File: src/rtl/mult_pkg.sv
// rtl/mult_pkg.sv - shared types and helpers for the parity-checked multiplier
//   state_t  : handshake FSM states (IDLE, BUSY)
//   parity() : even parity (reduction XOR) of a zero-extended vector up to PAR_MAX_W bits
package mult_pkg;

    typedef enum logic {
        IDLE = 1'b0,
        BUSY = 1'b1
    } state_t;

    // Zero-extension leaves XOR parity unchanged, so one fixed-width
    // function serves every operand and result width up to this size.
    localparam int PAR_MAX_W = 128;

    function automatic logic parity(input logic [PAR_MAX_W-1:0] v);
        return ^v;
    endfunction

endpackage

File: src/rtl/mult_par_delay.sv
// rtl/mult_par_delay.sv - LATENCY-deep valid/data/error delay line
//   clk, rst                         : clock, synchronous active-high reset
//   in_valid, in_data, in_err        : stage-0 inputs, sampled every edge
//   out_valid, out_data, out_err     : values presented LATENCY edges earlier
module mult_par_delay #(
    parameter int DATA_W  = 32,
    parameter int LATENCY = 2
) (
    input  logic              clk,
    input  logic              rst,
    input  logic              in_valid,
    input  logic [DATA_W-1:0] in_data,
    input  logic              in_err,
    output logic              out_valid,
    output logic [DATA_W-1:0] out_data,
    output logic              out_err
);

    logic [LATENCY-1:0] valid_q;
    logic [LATENCY-1:0] err_q;
    logic [DATA_W-1:0]  data_q [LATENCY];

    always_ff @(posedge clk) begin
        if (rst) begin
            valid_q <= '0;
            err_q   <= '0;
            for (int i = 0; i < LATENCY; i++) begin
                data_q[i] <= '0;
            end
        end else begin
            valid_q[0] <= in_valid;
            err_q[0]   <= in_err;
            data_q[0]  <= in_data;
            for (int i = 1; i < LATENCY; i++) begin
                valid_q[i] <= valid_q[i-1];
                err_q[i]   <= err_q[i-1];
                data_q[i]  <= data_q[i-1];
            end
        end
    end

    assign out_valid = valid_q[LATENCY-1];
    assign out_err   = err_q[LATENCY-1];
    assign out_data  = data_q[LATENCY-1];

endmodule

File: src/rtl/mult_par_pipe.sv
// rtl/mult_par_pipe.sv - signed multiplier with argument parity check and req/ack handshake; MULT_PAR_ERR_CNT_EN adds err_cnt
//   clk, rst                    : clock, synchronous active-high reset
//   req                         : request, sampled only in IDLE
//   arg_a/arg_b (+ _parity)     : signed operands with even parity bits
//   ack                         : one-cycle pulse, request accepted
//   result, result_parity       : 2*DATA_W signed product (0 on parity error) and its parity
//   result_rdy                  : one-cycle pulse, result valid
//   arg_parity_error            : last loaded result came from bad parity
//   err_cnt                     : saturating parity-error count (MULT_PAR_ERR_CNT_EN only)
module mult_par_pipe
    import mult_pkg::*;
#(
    parameter int DATA_W    = 16,
    parameter int LATENCY   = 2,
    parameter int ERR_CNT_W = 16
) (
    input  logic                  clk,
    input  logic                  rst,
    input  logic                  req,
    input  logic [DATA_W-1:0]     arg_a,
    input  logic                  arg_a_parity,
    input  logic [DATA_W-1:0]     arg_b,
    input  logic                  arg_b_parity,
    output logic                  ack,
    output logic [2*DATA_W-1:0]   result,
    output logic                  result_parity,
    output logic                  result_rdy,
    output logic                  arg_parity_error
`ifdef MULT_PAR_ERR_CNT_EN
    ,
    output logic [ERR_CNT_W-1:0]  err_cnt
`endif
);

    localparam int RES_W = 2 * DATA_W;
    localparam int CNT_W = $clog2(LATENCY + 1);

    // Degenerate parameter sets; the block is intentionally empty.
    localparam bit CFG_OK = (DATA_W >= 2) && (LATENCY >= 1) && (ERR_CNT_W >= 1)
                            && (RES_W <= PAR_MAX_W);
    if (!CFG_OK) begin : g_bad_cfg
    end

    state_t             state_q, state_d;
    logic [CNT_W-1:0]   cnt_q, cnt_d;
    logic               accept;
    logic               load;

    // Product is formed from the operands as they are accepted and then
    // carried through the delay line; sign-extending both operands to the
    // full result width makes the truncated RES_W product exact.
    logic signed [RES_W-1:0] a_ext, b_ext, prod_full;
    logic                    cap_err;
    logic [RES_W-1:0]        cap_data;

    assign a_ext     = {{DATA_W{arg_a[DATA_W-1]}}, arg_a};
    assign b_ext     = {{DATA_W{arg_b[DATA_W-1]}}, arg_b};
    assign prod_full = a_ext * b_ext;
    assign cap_err   = (arg_a_parity != parity(PAR_MAX_W'(arg_a)))
                     | (arg_b_parity != parity(PAR_MAX_W'(arg_b)));
    assign cap_data  = cap_err ? '0 : prod_full;

    logic             dl_valid;
    logic [RES_W-1:0] dl_data;
    logic             dl_err;

    mult_par_delay #(
        .DATA_W  (RES_W),
        .LATENCY (LATENCY)
    ) u_delay (
        .clk       (clk),
        .rst       (rst),
        .in_valid  (accept),
        .in_data   (cap_data),
        .in_err    (cap_err),
        .out_valid (dl_valid),
        .out_data  (dl_data),
        .out_err   (dl_err)
    );

    always_comb begin
        state_d = state_q;
        cnt_d   = cnt_q;
        accept  = 1'b0;
        load    = 1'b0;
        case (state_q)
            IDLE: begin
                if (req) begin
                    accept  = 1'b1;
                    cnt_d   = CNT_W'(LATENCY - 1);
                    state_d = BUSY;
                end
            end
            BUSY: begin
                if (cnt_q != '0) begin
                    cnt_d = cnt_q - CNT_W'(1);
                end else begin
                    // Delay line and counter expire on the same edge; the
                    // valid bit guards against loading a flushed entry.
                    load    = dl_valid;
                    state_d = IDLE;
                end
            end
            default: state_d = IDLE;
        endcase
    end

    always_ff @(posedge clk) begin
        if (rst) begin
            state_q          <= IDLE;
            cnt_q            <= '0;
            ack              <= 1'b0;
            result_rdy       <= 1'b0;
            result           <= '0;
            result_parity    <= 1'b0;
            arg_parity_error <= 1'b0;
        end else begin
            state_q    <= state_d;
            cnt_q      <= cnt_d;
            ack        <= accept;
            result_rdy <= load;
            if (load) begin
                result           <= dl_data;
                result_parity    <= parity(PAR_MAX_W'(dl_data));
                arg_parity_error <= dl_err;
            end
        end
    end

`ifdef MULT_PAR_ERR_CNT_EN
    always_ff @(posedge clk) begin
        if (rst) begin
            err_cnt <= '0;
        end else if (load && dl_err && (err_cnt != '1)) begin
            err_cnt <= err_cnt + ERR_CNT_W'(1);
        end
    end
`endif

endmodule

File: config.mk
export PLATFORM = ihp-sg13g2
export DESIGN_NAME = mult_par_pipe
export DESIGN_NICKNAME = d
export VERILOG_FILES = /design/src/rtl/mult_pkg.sv /design/src/rtl/mult_par_delay.sv /design/src/rtl/mult_par_pipe.sv
export SDC_FILE = /design/constraint.sdc
export NUM_CORES = 1
export LEC_CHECK = 0
export BUFFER_PORTS_ARGS = -buffer_cell sg13g2_buf_2
export CAP_MARGIN = 0
export CELL_PAD_IN_SITES_DETAIL_PLACEMENT = 1
export CELL_PAD_IN_SITES_GLOBAL_PLACEMENT = 1
export CORE_ASPECT_RATIO = 0.7
export CORE_MARGIN = 20
export CORE_UTILIZATION = 40
export CTS_BUF_LIST = sg13g2_buf_8
export CTS_CLUSTER_SIZE = 4
export DETAILED_ROUTE_END_ITERATION = 6
export GPL_ROUTABILITY_DRIVEN = 1
export PLACE_DENSITY = 0.76
export REMOVE_ABC_BUFFERS = 1
export SYNTH_ARGS = -nofsm -noshare
export SYNTH_HDL_FRONTEND = slang
export SYNTH_HIERARCHICAL = 1
export SYNTH_SLANG_ARGS = --single-unit
File: constraint.sdc
create_clock -name clk -period 13.7 [get_ports clk]
set_clock_uncertainty 0.2 [all_clocks]
set_input_delay 2.055 -clock clk [delete_from_list [all_inputs] [get_ports clk]]
set_output_delay 2.055 -clock clk [all_outputs]
set_load 0.03 [all_outputs]
Word-level counts from Yosys, hierarchy flattened
Memories as Yosys holds them, arrays and structs flattened.
Index checks and enable logic that the tools add are counted.

word-level totals
  bits in registers = 43
  bits in writable memories = 64
  bits of input ports = 37
  output and inout port bits = 36
  logic and storage cells = 40
  memories kept = 1

cells by class
  add/subtract/negate cells = 1
  multiply operators = 1
  equal/unequal tests = 4
  mux-type cells = 15
  bitwise gates (word level) = 4
  reductions and logical operators = 5

memory list
  memory          words  width  rd ports  clocked after Yosys merged registers in  write ports  RTL line              text
  u_delay.data_q  2      32     2         0                                        2            mult_par_delay.sv:21  logic [DATA_W-1:0] data_q [LATENCY];

operators with widths
  operator                                                             count
  128-bit parity                                                       3
  32-bit 2-to-1 mux                                                    3
  16-bit by 16-bit multiplier with 32-bit output                       1
  1-bit 2-to-1 mux                                                     8
  2-bit 2-to-1 mux                                                     2
  2-bit case mux with 2 select lines                                   1
  1-bit OR                                                             3
  1-bit != test                                                        2
  2-bit by 1-bit != test with 1-bit output (second input constant)     1
  2-bit != test (second input constant)                                1
  1-bit case mux with 2 select lines                                   1
  2-bit AND reduction                                                  1
  2-bit nonzero test                                                   1
  2-bit by 1-bit subtractor with 2-bit output (second input constant)  1
  1-bit NOT                                                            1

Longest topological paths before layout
Gate-level depths: netlist of run 1.

  depth after elaboration = 5
  depth in mapped cells = 36
  gate-level depth less buffers = 28

Hierarchy
Netlist of run 1, hierarchy kept.

modules (own cells, without submodules)
  module          times used  cells each  area each (sq um)  sequential area each (sq um)
  mult_par_pipe   1           2601        28015.7            1910.6
  mult_par_delay  1           177         4477.9             3331.2

Least setup slack after synthesis of run 1
No wires, ideal clock.

  path type = input -> register
  start point = input arg_a[10]
  end point = memory u_delay.data_q[0][31]
  setup time = 120 ps
  arrival time = 5563 ps
  required time = 13380 ps
  slack = 7816 ps
  stages = 32
  path buffers = 4
  cells stage by stage = buf_2 > nand2_1 > xor2_1 > xor2_1 > xnor2_1 > xor2_1 > a22oi_1 > buf_1 > or3_1 > buf_1 > a22oi_1 > or4_1 > nand4_1 > xnor2_1 > and3_1 > buf_1 > or2_2 > a221oi_1 > o21ai_1 > nand2_2 > a221oi_1 > o21ai_1 > a21oi_2 > o21ai_1 > a22oi_1 > o21ai_1 > a21oi_2 > o21ai_1 > a22oi_1 > xnor2_1 > nor2_1 > nor2b_1

RTL lines
  item             RTL line              text
  start, declared  mult_par_pipe.sv:20   input logic [DATA_W-1:0] arg_a,
  end, declared    mult_par_delay.sv:21

==> metrics list, run 1 <==
- Status: finished with violations
- The final reports fail on max-fanout violations.
- The repair_antennas step left the layout with diodes totalling 0.
- Setup repair after global routing left no endpoint under its margin.
* Mean post-synth cell area: around 12 sq um
- After detailed placement, the design holds a cell count of between 2000 and 3000.
* Syn Std Cell Area: roughly 0.032 sq mm
- Excluding fillers, the count of instances in the completed layout stands at 2869.
* Seq/Total Area, Yosys: about 16%
- In this run the deepest clock path goes through 2 buffers.
- Initial DRT Pass Iterations: 5
- Once detail routing completed, the nets flagged for antenna violations numbered 0.
- Worst-Margin Slew: a little over 0.5 ns
- The worst setup path is captured at a register.
- Largest net degree at the start of global routing: 17
- Rows: 62
- Path category of the worst min-delay check: register to register
- After clock tree synthesis, the clock-pin slew on the worst setup and hold paths is 0.03 ns.
- Counting the buffers created by CTS gives 17.
* Final Hold Violating Endpoints: 0
- Cells after Synth: 2778
* Global route total overflow: 0
- Standard cell core area: 0.07976 sq mm
- Dividing the detail-routed via count by the number of cells gives about 6.0.
- 73 I/O pins were placed.
- The via count of the first global-routing pass is 18020.
- For the finished layout, the period the worst path requires is between 7 and 8 ns.
* Setup fix buffers added after clock tree synthesis: 0
- Detail Placement HPWL: 64.32 mm
- Max-cap check violation count: 0
* Register bit count reported by yosys: ~110
* Violation count after the first detailed-routing iteration: 767
- Total Routed Length: roughly 74 mm
- Hold-fix buffer count after cts: 0
* Total Nets Final: roughly 2900
- Among all stages on the critical path, the largest delay is contributed by sg13g2_xnor2_1.
* Gp weighted congestion: 0.4873
- The die covers approximately 0.11 sq mm.
- Pwr Density: 95.10 mW/mm^2
- In this run, distinct cell masters in the synthesized netlist total 37.
- Max-fanout violation count: 1
- Clock latency on the worst-skew pair: 0.23 ns
- Setup_tns: 0 ns
- Once the clock tree was built, the resizer swapped 0 gates to a different size.
* Worst Path Arrival: 6.93 ns
* Delay of the slowest cell on the worst path: 0.34 ns
* Layout Area Growth over Synthesis: 0.3963%
* Share of layout cells above drive strength 1: 4.392%
- Summing internal, switching and leakage power gives 3.103 mW.
- The worst setup path is of the input port to register kind.
* Most frequent standard cell in the layout excluding fill and tap cells: sg13g2_nand2_1
- Total routing resource utilization after global routing: roughly 8.9%
- Required time worst endpoint: 13.60 ns
- Clock tree synthesis found a total of ~110 sinks.
- Headroom to the max-slew limit: between 70% and 80%
- Final setup violation count: 0
* CTS H-tree lvls: 4
- Clock tree from TritonCTS: built
- The initial antenna violation count was 0.
* Average wire length per cell after detail routing: 25.81 microns
* IO Port Bufs: 72
* Number of tap cells added at floorplan: 0
- Worst setup slack after placement: 6.535 ns
- Die X: 380.7 microns
- The detailed router placed 17290 vias in this run.
- After detailed placement, the total cell area comes to around 0.032 sq mm.
- Initial core utilization: 40.74%
* Post-route DRC violation count: 0
* Design area: ~0.033 sq mm
* Worst slack on hold paths: around 0.055 ns
- Vert. Die Dim: 278.5 microns
- Among all flip-flop cells after synthesis, the most frequent one is sg13g2_dfrbpq_1.
- CTS root buffer: sg13g2_buf_8
* Number of synthesis warnings: 4
* Leakage power of the design: 2753 nW
* Critical-path maximum fanout: 8
- Worst-case vdd ir drop: 4.481 mV
- The final critical path takes up around 51% of the cycle.
- Setup slack closes at 6.678 ns.
* Most frequent cells in the layout: sg13g2_nand2_1, sg13g2_xnor2_1, sg13g2_o21ai_1, sg13g2_a21oi_1, sg13g2_nor2_1
- Global-route wire length before repair: 116.0 mm
* Cell type with the highest occurrence count on the critical path: sg13g2_o21ai_1
- Fmax: between 100 and 150 MHz
- Startpoint types: input port
- At the end of the flow the core is filled with cells to 40.91%.
* Final Slew Violations: 0
-- cells in the mapped netlist, types with 16 or more instances --
library cell / count / area share, %
sg13g2_a21oi_1: 187 / 5.2
sg13g2_or2_1: 53 / 1.5
sg13g2_nor2b_2: 20 / 0.78
sg13g2_nor3_1: 29 / 0.81
sg13g2_xnor2_1: 448 / 20
sg13g2_xor2_1: 143 / 6.4
sg13g2_buf_2: 46 / 1.3
sg13g2_dfrbpq_1: 107 / 16
sg13g2_a221oi_1: 16 / 0.71
sg13g2_a22oi_1: 60 / 2.0
sg13g2_buf_8: 21 / 1.5
sg13g2_nor2b_1: 95 / 2.7
sg13g2_nand2b_1: 65 / 1.8
sg13g2_buf_4: 38 / 1.7
sg13g2_o21ai_1: 258 / 7.2
sg13g2_inv_1: 64 / 1.1
sg13g2_nand2_1: 489 / 11
sg13g2_and2_1: 66 / 1.8
sg13g2_a21o_1: 49 / 1.9
sg13g2_buf_1: 175 / 3.9
sg13g2_nand3_1: 42 / 1.2
sg13g2_nor2_1: 184 / 4.1
sg13g2_nand4_1: 52 / 1.7
-- report_power, final --
part | switching, mW | internal [mW] | total (mW)
Combinational | 1.41 | 1.04 | 2.46
Sequential | 0.00679 | 0.476 | 0.483
Clock | 0.0698 | 0.0915 | 0.164
Total | 1.49 | 1.61 | 3.10
-- layout make-up --
class,count,area [sq um]
Sequential cell,107,5242
Clock inverter,5,27.22
Timing Repair Buffer,250,1945
Clock buffer,17,401.0
Fill cell,6223,47130
Inverter,64,348.4
Multi-Input combinational cell,2319,23880
Tie cell,107,776.6
-- cells by family (layout without fill, tap and decap cells) --
group	Yosys count	after routing	share of synthesized area, %
AOI/OAI and AO/OA	577	577	17.37
xor gates and xnor gates	591	591	26.40
buffers and inverters	350	336	10.32
DFF	107	107	16.13
muxes	10	10	0.5584
other	2	107	0.04467
and+or+nand+nor	1141	1141	29.17
-- state kept, by name, summed over array words and instances (netlist names) --
| signal | flops |
|---|---|
| ack | 1 |
| result | 32 |
| cnt_q | 2 |
| state_q | 1 |
| u_delay/valid_q | 2 |
| u_delay/data_q | 64 |
| result_parity | 1 |
| result_rdy | 1 |
| u_delay/err_q | 2 |
| arg_parity_error | 1 |
-- final timing paths --
path / to / slack [ns] / cells past startpoint / from
worst max-delay path: u_delay/data_q[0][31] / 6.68 / 33 / arg_a[2]
worst min-delay path: u_delay/err_q[1] / 0.05 / 1 / u_delay/err_q[0]
worst max register to register: result[4] / 12.06 / 8 / state_q
worst min register to register: u_delay/err_q[1] / 0.05 / 1 / u_delay/err_q[0]
-- per-layer routing --
| layer | part of all wire, % | GRT usage (%) | wire length (microns) | vias up |
|---|---|---|---|---|
| Metal1 | - | - | - | 9118 |
| Metal2 | 51 | 20.62 | 37520 | 7923 |
| Metal3 | 48 | 15.53 | 35250 | 249 |
| Metal4 | 1.7 | 0 | 1222 | 2 |
| Metal5 | 0.068 | 0 | 50 | - |
-- critical path, delay by kind of cell --
| kind | cells | cell delay (ns) |
|---|---|---|
| AOI/OAI and AO/OA | 16 | 2.26 |
| and+or+nand+nor | 8 | 0.97 |
| buffers and inverters | 5 | 0.94 |
| xor gates and xnor gates | 4 | 0.70 |
Note: power is estimated with default switching activity, not from simulation.
==> run 2: changes to the inputs <==
- clock period: 13.7 -> 7 ns (I/O delays scaled with it)
==> run 2 against run 1 <==
  * The flow still finishes with violations (max-fanout violations)
  * Final cell count about the same
  * Critical endpoint unchanged
  * Combinational power up 98%
  * Clock-buffer cell count unchanged
  * Register-to-register slack worse by 6.6 ns
  * Setup slack worse by 5.7 ns
  * Clock power up 95%
  * Worst hold slack better by 0.0030 ns
  * Sequential power up 95%
  * Highest routed layer unchanged
  * Global-route usage about the same
  * Routed wire length about the same
  * First-iteration DRC count down 1.3%
==> metrics list, run 2 (synthesized netlist as in run 1, its figures left out) <==
- Status: finished with violations (unchanged)
- Failing checks: max-fanout violations (unchanged)
- Vias/cell: 6.042 (was 6.027)
- RSZ-0062 raised after global routing: no (unchanged).
- Worst-case vdd ir drop: 9.458 mV (was 4.481 mV)
- Initial DRT Pass Iterations: 5 (unchanged)
* Rows: 62 (unchanged)
- The ratio of cells with drive above 1 in the final layout is 4.428% (was 4.392%).
- The final routed wirelength across all metal layers is 73.99 mm (was 74.04 mm).
* Regs by FF count: u_delay/data_q: 64 flops, result: 32 flops (unchanged)
- The most common library cell in the layout ignoring fill and taps is sg13g2_nand2_1 (unchanged).
- Clk slew on worst S/H paths: 0.03 ns (about the same)
* Layout Area Growth over Synthesis: 0.3797% (was 0.3963%)
* Vert. Die Dim: 278.5 microns (unchanged)
- The estimated wirelength of the detail-placed design came to 64.14 mm (was 64.32 mm).
- The number of cells on the worst hold path came to 1 (unchanged).
- Final setup violation count: 0 (unchanged)
* Vias in the first global route: 18100 (was 18020)
- Startpoint types: input port (unchanged)
* Flop pwr share: 15.4% (was 15.6%)
* Die X: 380.7 microns (unchanged)
- The critical setup path kind was input port to register (unchanged).
* Maximum buffer depth of the clock tree: 2 (unchanged)
* Leakage power of the design: 2757 nW (was 2753 nW)
- The combinational group share of total power came to 79.4% (was 79.2%).
- The number of hold violations in the final report is 0 (unchanged).
* Number of tap cells added at floorplan: 0 (unchanged)
* Most frequent cells in the layout: sg13g2_nand2_1, sg13g2_xnor2_1, sg13g2_o21ai_1, sg13g2_a21oi_1, sg13g2_nor2_1 (unchanged)
* Critical path endpoint category: register (unchanged)
- Global-route wire length before repair: 115.8 mm (was 116.0 mm)
* Average wire length per cell after detail routing: 25.80 microns (was 25.81 microns)
- The utilization of the core after routing is 40.90% (was 40.91%).
* Diodes inserted: 0 (unchanged)
- The initial antenna violation count was 0 (unchanged).
* Violation count after the first detailed-routing iteration: 757 (was 767)
* CTS H-tree lvls: 4 (unchanged)
* Clock latency on the worst-skew pair: 0.23 ns (about the same)
- Number of clock sinks: 107 (unchanged)
* Fmax: between 150 and 200 MHz
- Net switching fraction of the power: 48.54% (was 48.02%)
- The global route total overflow was 0 (unchanged).
- The total buffers and inverters traversed by the critical path came to 3 (was 5).
* Critical-path maximum fanout: 8 (unchanged)
* IO Count: 73 (unchanged)
- DIE AREA: 0.1060 sq mm (unchanged)
- Gp weighted congestion: 0.4961 (was 0.4873)
- Crit-path slowest cell: sg13g2_a221oi_1 (was sg13g2_xnor2_1)
- Standard cell core area: 0.07976 sq mm (unchanged)
- Max-cap check violation count: 0 (unchanged)
- The number of buffers inserted during clock tree synthesis was 17 (unchanged).
- Fill count: 6237 (was 6223)
- The largest net degree at the start of global routing is 17 (unchanged).
- Total Nets Final: 2902 (was 2903)
- Setup fix buffers added after clock tree synthesis: 0 (unchanged)
- The worst endpoint data arrival time was 5.89 ns (was 6.93 ns).
- FF-to-FF path depth: 7 (was 8)
* Setup_tns: 0 ns (unchanged)
- The routed design could run at a clock period as short as 5.980 ns.
* Final setup slack of the worst path: 1.020 ns (was 6.678 ns)
- The number of DRC violations after detailed routing came to 0 (unchanged).
* Register bank with the most flops: u_delay/data_q (unchanged)
* Cell Count Post-Placement: 2846 (was 2847)
- NetSw: 2.975 mW (was 1.490 mW)
* Number of cells upsized or downsized after cts: 0 (unchanged)
- Required time worst endpoint: 6.90 ns (was 13.60 ns)
- Logic depth of the worst path, buffers included: 31 (was 33)
* Pint: 3.151 mW (was 1.610 mW)
* Path category of the worst min-delay check: register to register (unchanged)
- The power density over cell area is 187.9 mW/mm^2 (was 95.10 mW/mm^2).
* Headroom to the max-slew limit: 79.33% (was 79.27%)
- The delay contributed by the slowest stage of the critical path is 0.39 ns (was 0.34 ns).
* Cell type with the highest occurrence count on the critical path: sg13g2_o21ai_1 (unchanged)
- The global-route usage over all layers is 8.923% (was 8.924%).
* Initial core utilization: 40.74% (unchanged)
* Number of flip-flops under the largest register name: 64 (unchanged)
* Non-filler cells, final: 2868 (was 2869)
* Final Slew Violations: 0 (unchanged)
* Clock tree from TritonCTS: built (unchanged)
* Max-fanout violation count: 1 (unchanged)
- The number of I/O port buffers is 72 (unchanged).
* Clock power share: 5.2% (was 5.3%)
- Vias: 17330 (was 17290)
- The clock tree root driver cell was sg13g2_buf_8 (unchanged).
- Routed Antenna Nets: 0 (unchanged)
- The worst slack at placement was 0.8546 ns (was 6.535 ns).
* Top delay family on crit path: compound AO/OA/AOI/OAI gates (unchanged)
- Worst-Margin Slew: 0.5183 ns (was 0.5198 ns)
* Part of the cycle the worst path needs: between 80% and 90%
* Hold-fix buffer count after cts: 0 (unchanged)
## run 2: power groups by stage
stage | clock network [mW] | logic, mW | registers [mW]
after global placement | 0 | 4.62 | 0.952
after detailed placement | 0 | 4.83 | 0.952
final | 0.319 | 4.87 | 0.944
after global routing | 0.351 | 5.39 | 0.946
after CTS | 0.328 | 4.85 | 0.944
after floorplan | 0 | 3.80 | 0.949
## run 2: layout make-up
class / instances / area [sq um] / share of cell area [%]
clock buffers: 17 / 401.0 / 1.229
clock inverters: 5 / 27.22 / 0.08344
inverters: 64 / 348.4 / 1.068
multi-input cells: 2319 / 23880 / 73.22
flip-flops and latches: 107 / 5242 / 16.07
tie cells: 107 / 776.6 / 2.381
repair buffers: 249 / 1940 / 5.946
## run 2: metal layers
metal / global-route usage, % / wire [microns] / up-vias
Metal5: 0 / 43 / -
Metal2: 20.03 / 36450 / 7908
Metal1: - / - / 9122
Metal4: 0.06790 / 1396 / 5
Metal3: 15.94 / 36100 / 293
## run 2: per-stage QoR
step	hold WS, ns	power, mW	area [sq um]
floorplan	0.04316	4.750	30250
global placement	0.05014	5.572	32190
detailed placement	0.04918	5.787	32190
CTS	0.06023	6.120	32620
global route	0.06629	6.687	32620
finish	0.05792	6.129	32620
## run 2: final timing paths
check | startpoint | end | slack [ns]
worst max-delay path | arg_b[2] | u_delay/data_q[0][31] | 1.02
worst min-delay path | u_delay/data_q[0][0] | u_delay/data_q[0][32] | 0.06
worst max register to register | state_q | result[28] | 5.42
worst min register to register | u_delay/data_q[0][0] | u_delay/data_q[0][32] | 0.06
==> run 3: changes to the inputs <==
--- a/config.mk
+++ b/config.mk
@@ -12,10 +12,10 @@
 export CORE_ASPECT_RATIO = 0.7
 export CORE_MARGIN = 20
-export CORE_UTILIZATION = 40
+export CORE_UTILIZATION = 50
 export CTS_BUF_LIST = sg13g2_buf_8
 export CTS_CLUSTER_SIZE = 4
 export DETAILED_ROUTE_END_ITERATION = 6
 export GPL_ROUTABILITY_DRIVEN = 1
-export PLACE_DENSITY = 0.76
+export PLACE_DENSITY_LB_ADDON = 0.1
 export REMOVE_ABC_BUFFERS = 1
 export SYNTH_ARGS = -nofsm -noshare
==> constraint.sdc (replaced) <==
create_clock -name clk -period 7 [get_ports clk]
set_clock_uncertainty 0.2 [all_clocks]
set_input_delay 1.4 -clock clk [delete_from_list [all_inputs] [get_ports clk]]
set_output_delay 1.4 -clock clk [all_outputs]
set_load 0.03 [all_outputs]
==> run 3 against run 2 <==
  * The flow still finishes with violations (max-fanout violations)
  * Clock-buffer cell count unchanged
  * Utilization increased by 11 points
  * Fmax decreased by 7.5%
  * First-iteration DRC count grew 0.53%
  * Via count is 0.30% lower
  * Register-to-register slack is essentially flat
  * Largest power group unchanged
  * Final cell count is essentially flat
  * Total power shrank 0.51%
  * Routed wire length decreased by 2.1%
  * Critical path type unchanged
  * Global-route usage rose by 1.7 points
  * Design area hardly changed
==> metrics list, run 3 (synthesized netlist as in run 1, its figures left out) <==
* Die X: 344.7 microns (was 380.7 microns)
- Initial DRT Pass Iterations: 5 (unchanged)
- Failing checks: max-fanout violations (unchanged)
- Delay of the slowest cell on the worst path: 0.37 ns (was 0.39 ns)
- Status: finished with violations (unchanged).
- Maximum buffer depth of the clock tree: 2 (unchanged)
* FF-to-FF path depth: 7 (unchanged)
* Final Slew Violations: 0 (unchanged)
* Critical path endpoint category: register (unchanged)
- The final clock period utilization by the worst path is 92.33% (was 85.43%).
- Share of layout cells above drive strength 1: 4.501% (was 4.428%)
- Worst-case vdd ir drop: 6.661 mV (was 9.458 mV)
- Final setup slack of the worst path: 0.5367 ns (was 1.020 ns)
- The portion of total power attributed to sequential cells came to 15.5% (was 15.4%).
- The average routed wire per standard cell came to 25.28 microns (was 25.80 microns).
- The worst slack at placement came to 0.3419 ns (was 0.8546 ns).
- Crit-path slowest cell: sg13g2_xnor2_1 (was sg13g2_a221oi_1)
- Register bank with the most flops: u_delay/data_q (unchanged)
- Vias/cell: 6.028 (was 6.042)
- Pwr Density: 187.0 mW/mm^2 (was 187.9 mW/mm^2)
* CTS Buf Count: 17 (unchanged)
- The number of sinks handled by clock tree synthesis was 107 (unchanged).
- Largest net degree at the start of global routing: 17 (unchanged)
* Rows: 55 (was 62)
- The required time of the critical path is 6.91 ns (was 6.90 ns).
- The number of DRC markers in iteration 0 was 761 (was 757).
* Vias in the first global route: 17740 (was 18100)
- DIE AREA: 0.08731 sq mm (was 0.1060 sq mm)
- Most frequent cells in the layout: sg13g2_nand2_1, sg13g2_xnor2_1, sg13g2_o21ai_1, sg13g2_a21oi_1, sg13g2_nor2_1 (unchanged)
- The detailed-routing wirelength on Metal2 is 36.79 mm (was 36.45 mm).
* Routed Antenna Nets: 0 (unchanged)
- Clock tree from TritonCTS: built (unchanged)
* Initial core utilization: 51.36% (was 40.74%)
* Worst-Margin Slew: 0.4408 ns (was 0.5183 ns)
- The maximum level of the CTS H-tree is 4 (unchanged).
* Total routing resource utilization after global routing: 10.62% (was 8.923%)
- Global route total overflow: 0 (unchanged)
- The combinational group share of total power was 79.2% (was 79.4%).
* Setup_tns: 0 ns (unchanged)
* Vias: 17280 (was 17330)
* Clk slew on worst S/H paths: 0.03 ns (about the same)
- Routed Metal4 length: 1.368 mm (was 1.396 mm)
* Leakage power of the design: 1732 nW (was 2757 nW)
* Vert. Die Dim: 253.3 microns (was 278.5 microns)
- End of the worst register-to-register path: result[11] (was result[28])
* Post-route DRC violation count: 0 (unchanged)
* IO Port Bufs: 72 (unchanged)
- Pint: 3.152 mW (was 3.151 mW)
* Headroom to the max-slew limit: 82.42% (was 79.33%)
- Total power: 6.097 mW (was 6.129 mW)
* Total Routed Length: 72.46 mm (was 73.99 mm)
* Detail Placement HPWL: 62.56 mm (was 64.14 mm)
- The total number of tap cells was 0 (unchanged).
- Setup fix buffers added after clock tree synthesis: 0 (unchanged)
- The post-route minimum period is 6.463 ns (was 5.980 ns).
* Max-fanout violation count: 1 (unchanged)
- The number of flip-flops in the largest register is 64 (unchanged).
* Path type of the worst setup path: input port to register (unchanged)
- Path category of the worst min-delay check: register to register (unchanged)
- Area of placed instances: 0.03218 sq mm (was 0.03219 sq mm)
- Fill count: 4904 (was 6237)
- The placer's final routability congestion estimate came to 0.5056 (was 0.4961).
* Number of cells upsized or downsized after cts: 0 (unchanged)
- The count of max-cap constraint violations was 0 (unchanged).
- Final design utilization: 51.54% (was 40.90%)
- Diodes inserted: 0 (unchanged)
- The clock latency reported for the late side of the worst-skew pair was 0.23 ns (about the same).
- Antenna violations before repair: 0 (unchanged)
* Most frequent standard cell in the layout excluding fill and tap cells: sg13g2_nand2_1 (unchanged)
* Cell type with the highest occurrence count on the critical path: sg13g2_o21ai_1 (unchanged)
- Critical-path maximum fanout: 8 (unchanged)
- Hold Crit Start: u_delay/data_q[0][7] (was u_delay/data_q[0][0])
- RSZ-0062 raised after global routing: no (unchanged).
- The number of hold violations in the final report came to 0 (unchanged).
- The switching power total is 2.944 mW (was 2.975 mW).
- Net switching fraction of the power: 48.28% (was 48.54%)
* Fmax: 154.7 MHz (was 167.2 MHz)
- The number of hold buffers added after cts was 0 (unchanged).
- CTS root buffer: sg13g2_buf_8 (unchanged)
- The capture endpoint of the worst hold path is u_delay/data_q[0][39] (was u_delay/data_q[0][32]).
* Startpoint types: input port (unchanged)
- The global-route wire length before repair came to 114.7 mm (was 115.8 mm).
- The I/O pin total was 73 (unchanged).
* Final setup violation count: 0 (unchanged)
- Regs by FF count: u_delay/data_q: 64 flops, result: 32 flops (unchanged).
- The number of nets in the layout is 2900 (was 2902).
- The critical register-to-register path startpoint was state_q (unchanged).
- The clock network fraction of total power came to 5.3% (was 5.2%).
- The post-route standard cell area excluding fillers is 0.03261 sq mm (was 0.03262 sq mm).
* Hold Path Stages: 1 (unchanged)
- Setup slack, reg-to-reg: 5.43 ns (was 5.42 ns)
- The area inside the core boundary was 0.06327 sq mm (was 0.07976 sq mm).
* Layout Area Growth over Synthesis: 0.3462% (was 0.3797%)
* Routed wire length on Metal3: 34.28 mm (was 36.10 mm)
- Worst Path Arrival: 6.37 ns (was 5.89 ns)
==> run 3: changes by cell type in the layout (fill, tap and decap cells not counted), sizes merged <==
cell,change
buf,-2
==> run 3: power by group through the flow <==
stage               Sequential, mW  Clock [mW]  Combinational [mW]
finish                       0.945       0.321                4.83
global route                 0.948       0.352                5.37
CTS                          0.945       0.330                4.83
detailed placement           0.954           0                4.82
global placement             0.953           0                4.59
floorplan                    0.949           0                3.80
==> run 3: worst max path at each step <==
| stage | start | to | slack (ns) | cells after the start |
|---|---|---|---|---|
| floorplan | arg_b[1] | u_delay/data_q[0][31] | 1.70 | 20 |
| global placement | arg_a[1] | u_delay/data_q[0][31] | 0.66 | 33 |
| detailed placement | arg_a[1] | u_delay/data_q[0][31] | 0.34 | 33 |
| CTS | arg_a[1] | u_delay/data_q[0][31] | 0.56 | 33 |
| global route | arg_a[1] | u_delay/data_q[0][31] | 0.15 | 33 |
| finish | arg_a[1] | u_delay/data_q[0][31] | 0.54 | 33 |
==> run 3: final cells by class <==
| type | instances | area [sq um] | area share, % |
|---|---|---|---|
| Clock inverter | 5 | 27.22 | 0.08346 |
| Timing Repair Buffer | 247 | 1929 | 5.915 |
| Multi-Input combinational cell | 2319 | 23880 | 73.25 |
| Clock buffer | 17 | 401.0 | 1.230 |
| Tie cell | 107 | 776.6 | 2.381 |
| Sequential cell | 107 | 5242 | 16.07 |
| Inverter | 64 | 348.4 | 1.068 |
==> run 3: metrics by stage <==
step	hold slack (ns)	std cells
final	0.05553	2866
after global routing	0.05766	2866
after CTS	0.05841	2866
after detailed placement	0.05061	2844
after global placement	0.04881	2844
after floorplan	0.04316	2597
==> run 3: routing by layer <==
layer / share of wire (%) / GRT usage, %
Metal5: 0.036 / 0
Metal4: 1.9 / 0.02402
Metal3: 47 / 18.46
Metal2: 51 / 24.48
==> run 3: critical path: cells and delay by family <==
family	cells	cell delay [ns]
XOR/XNOR	4	0.72
buffers and inverters	5	0.90
AND/OR/NAND/NOR	8	0.95
AO/OA/AOI/OAI	16	2.37
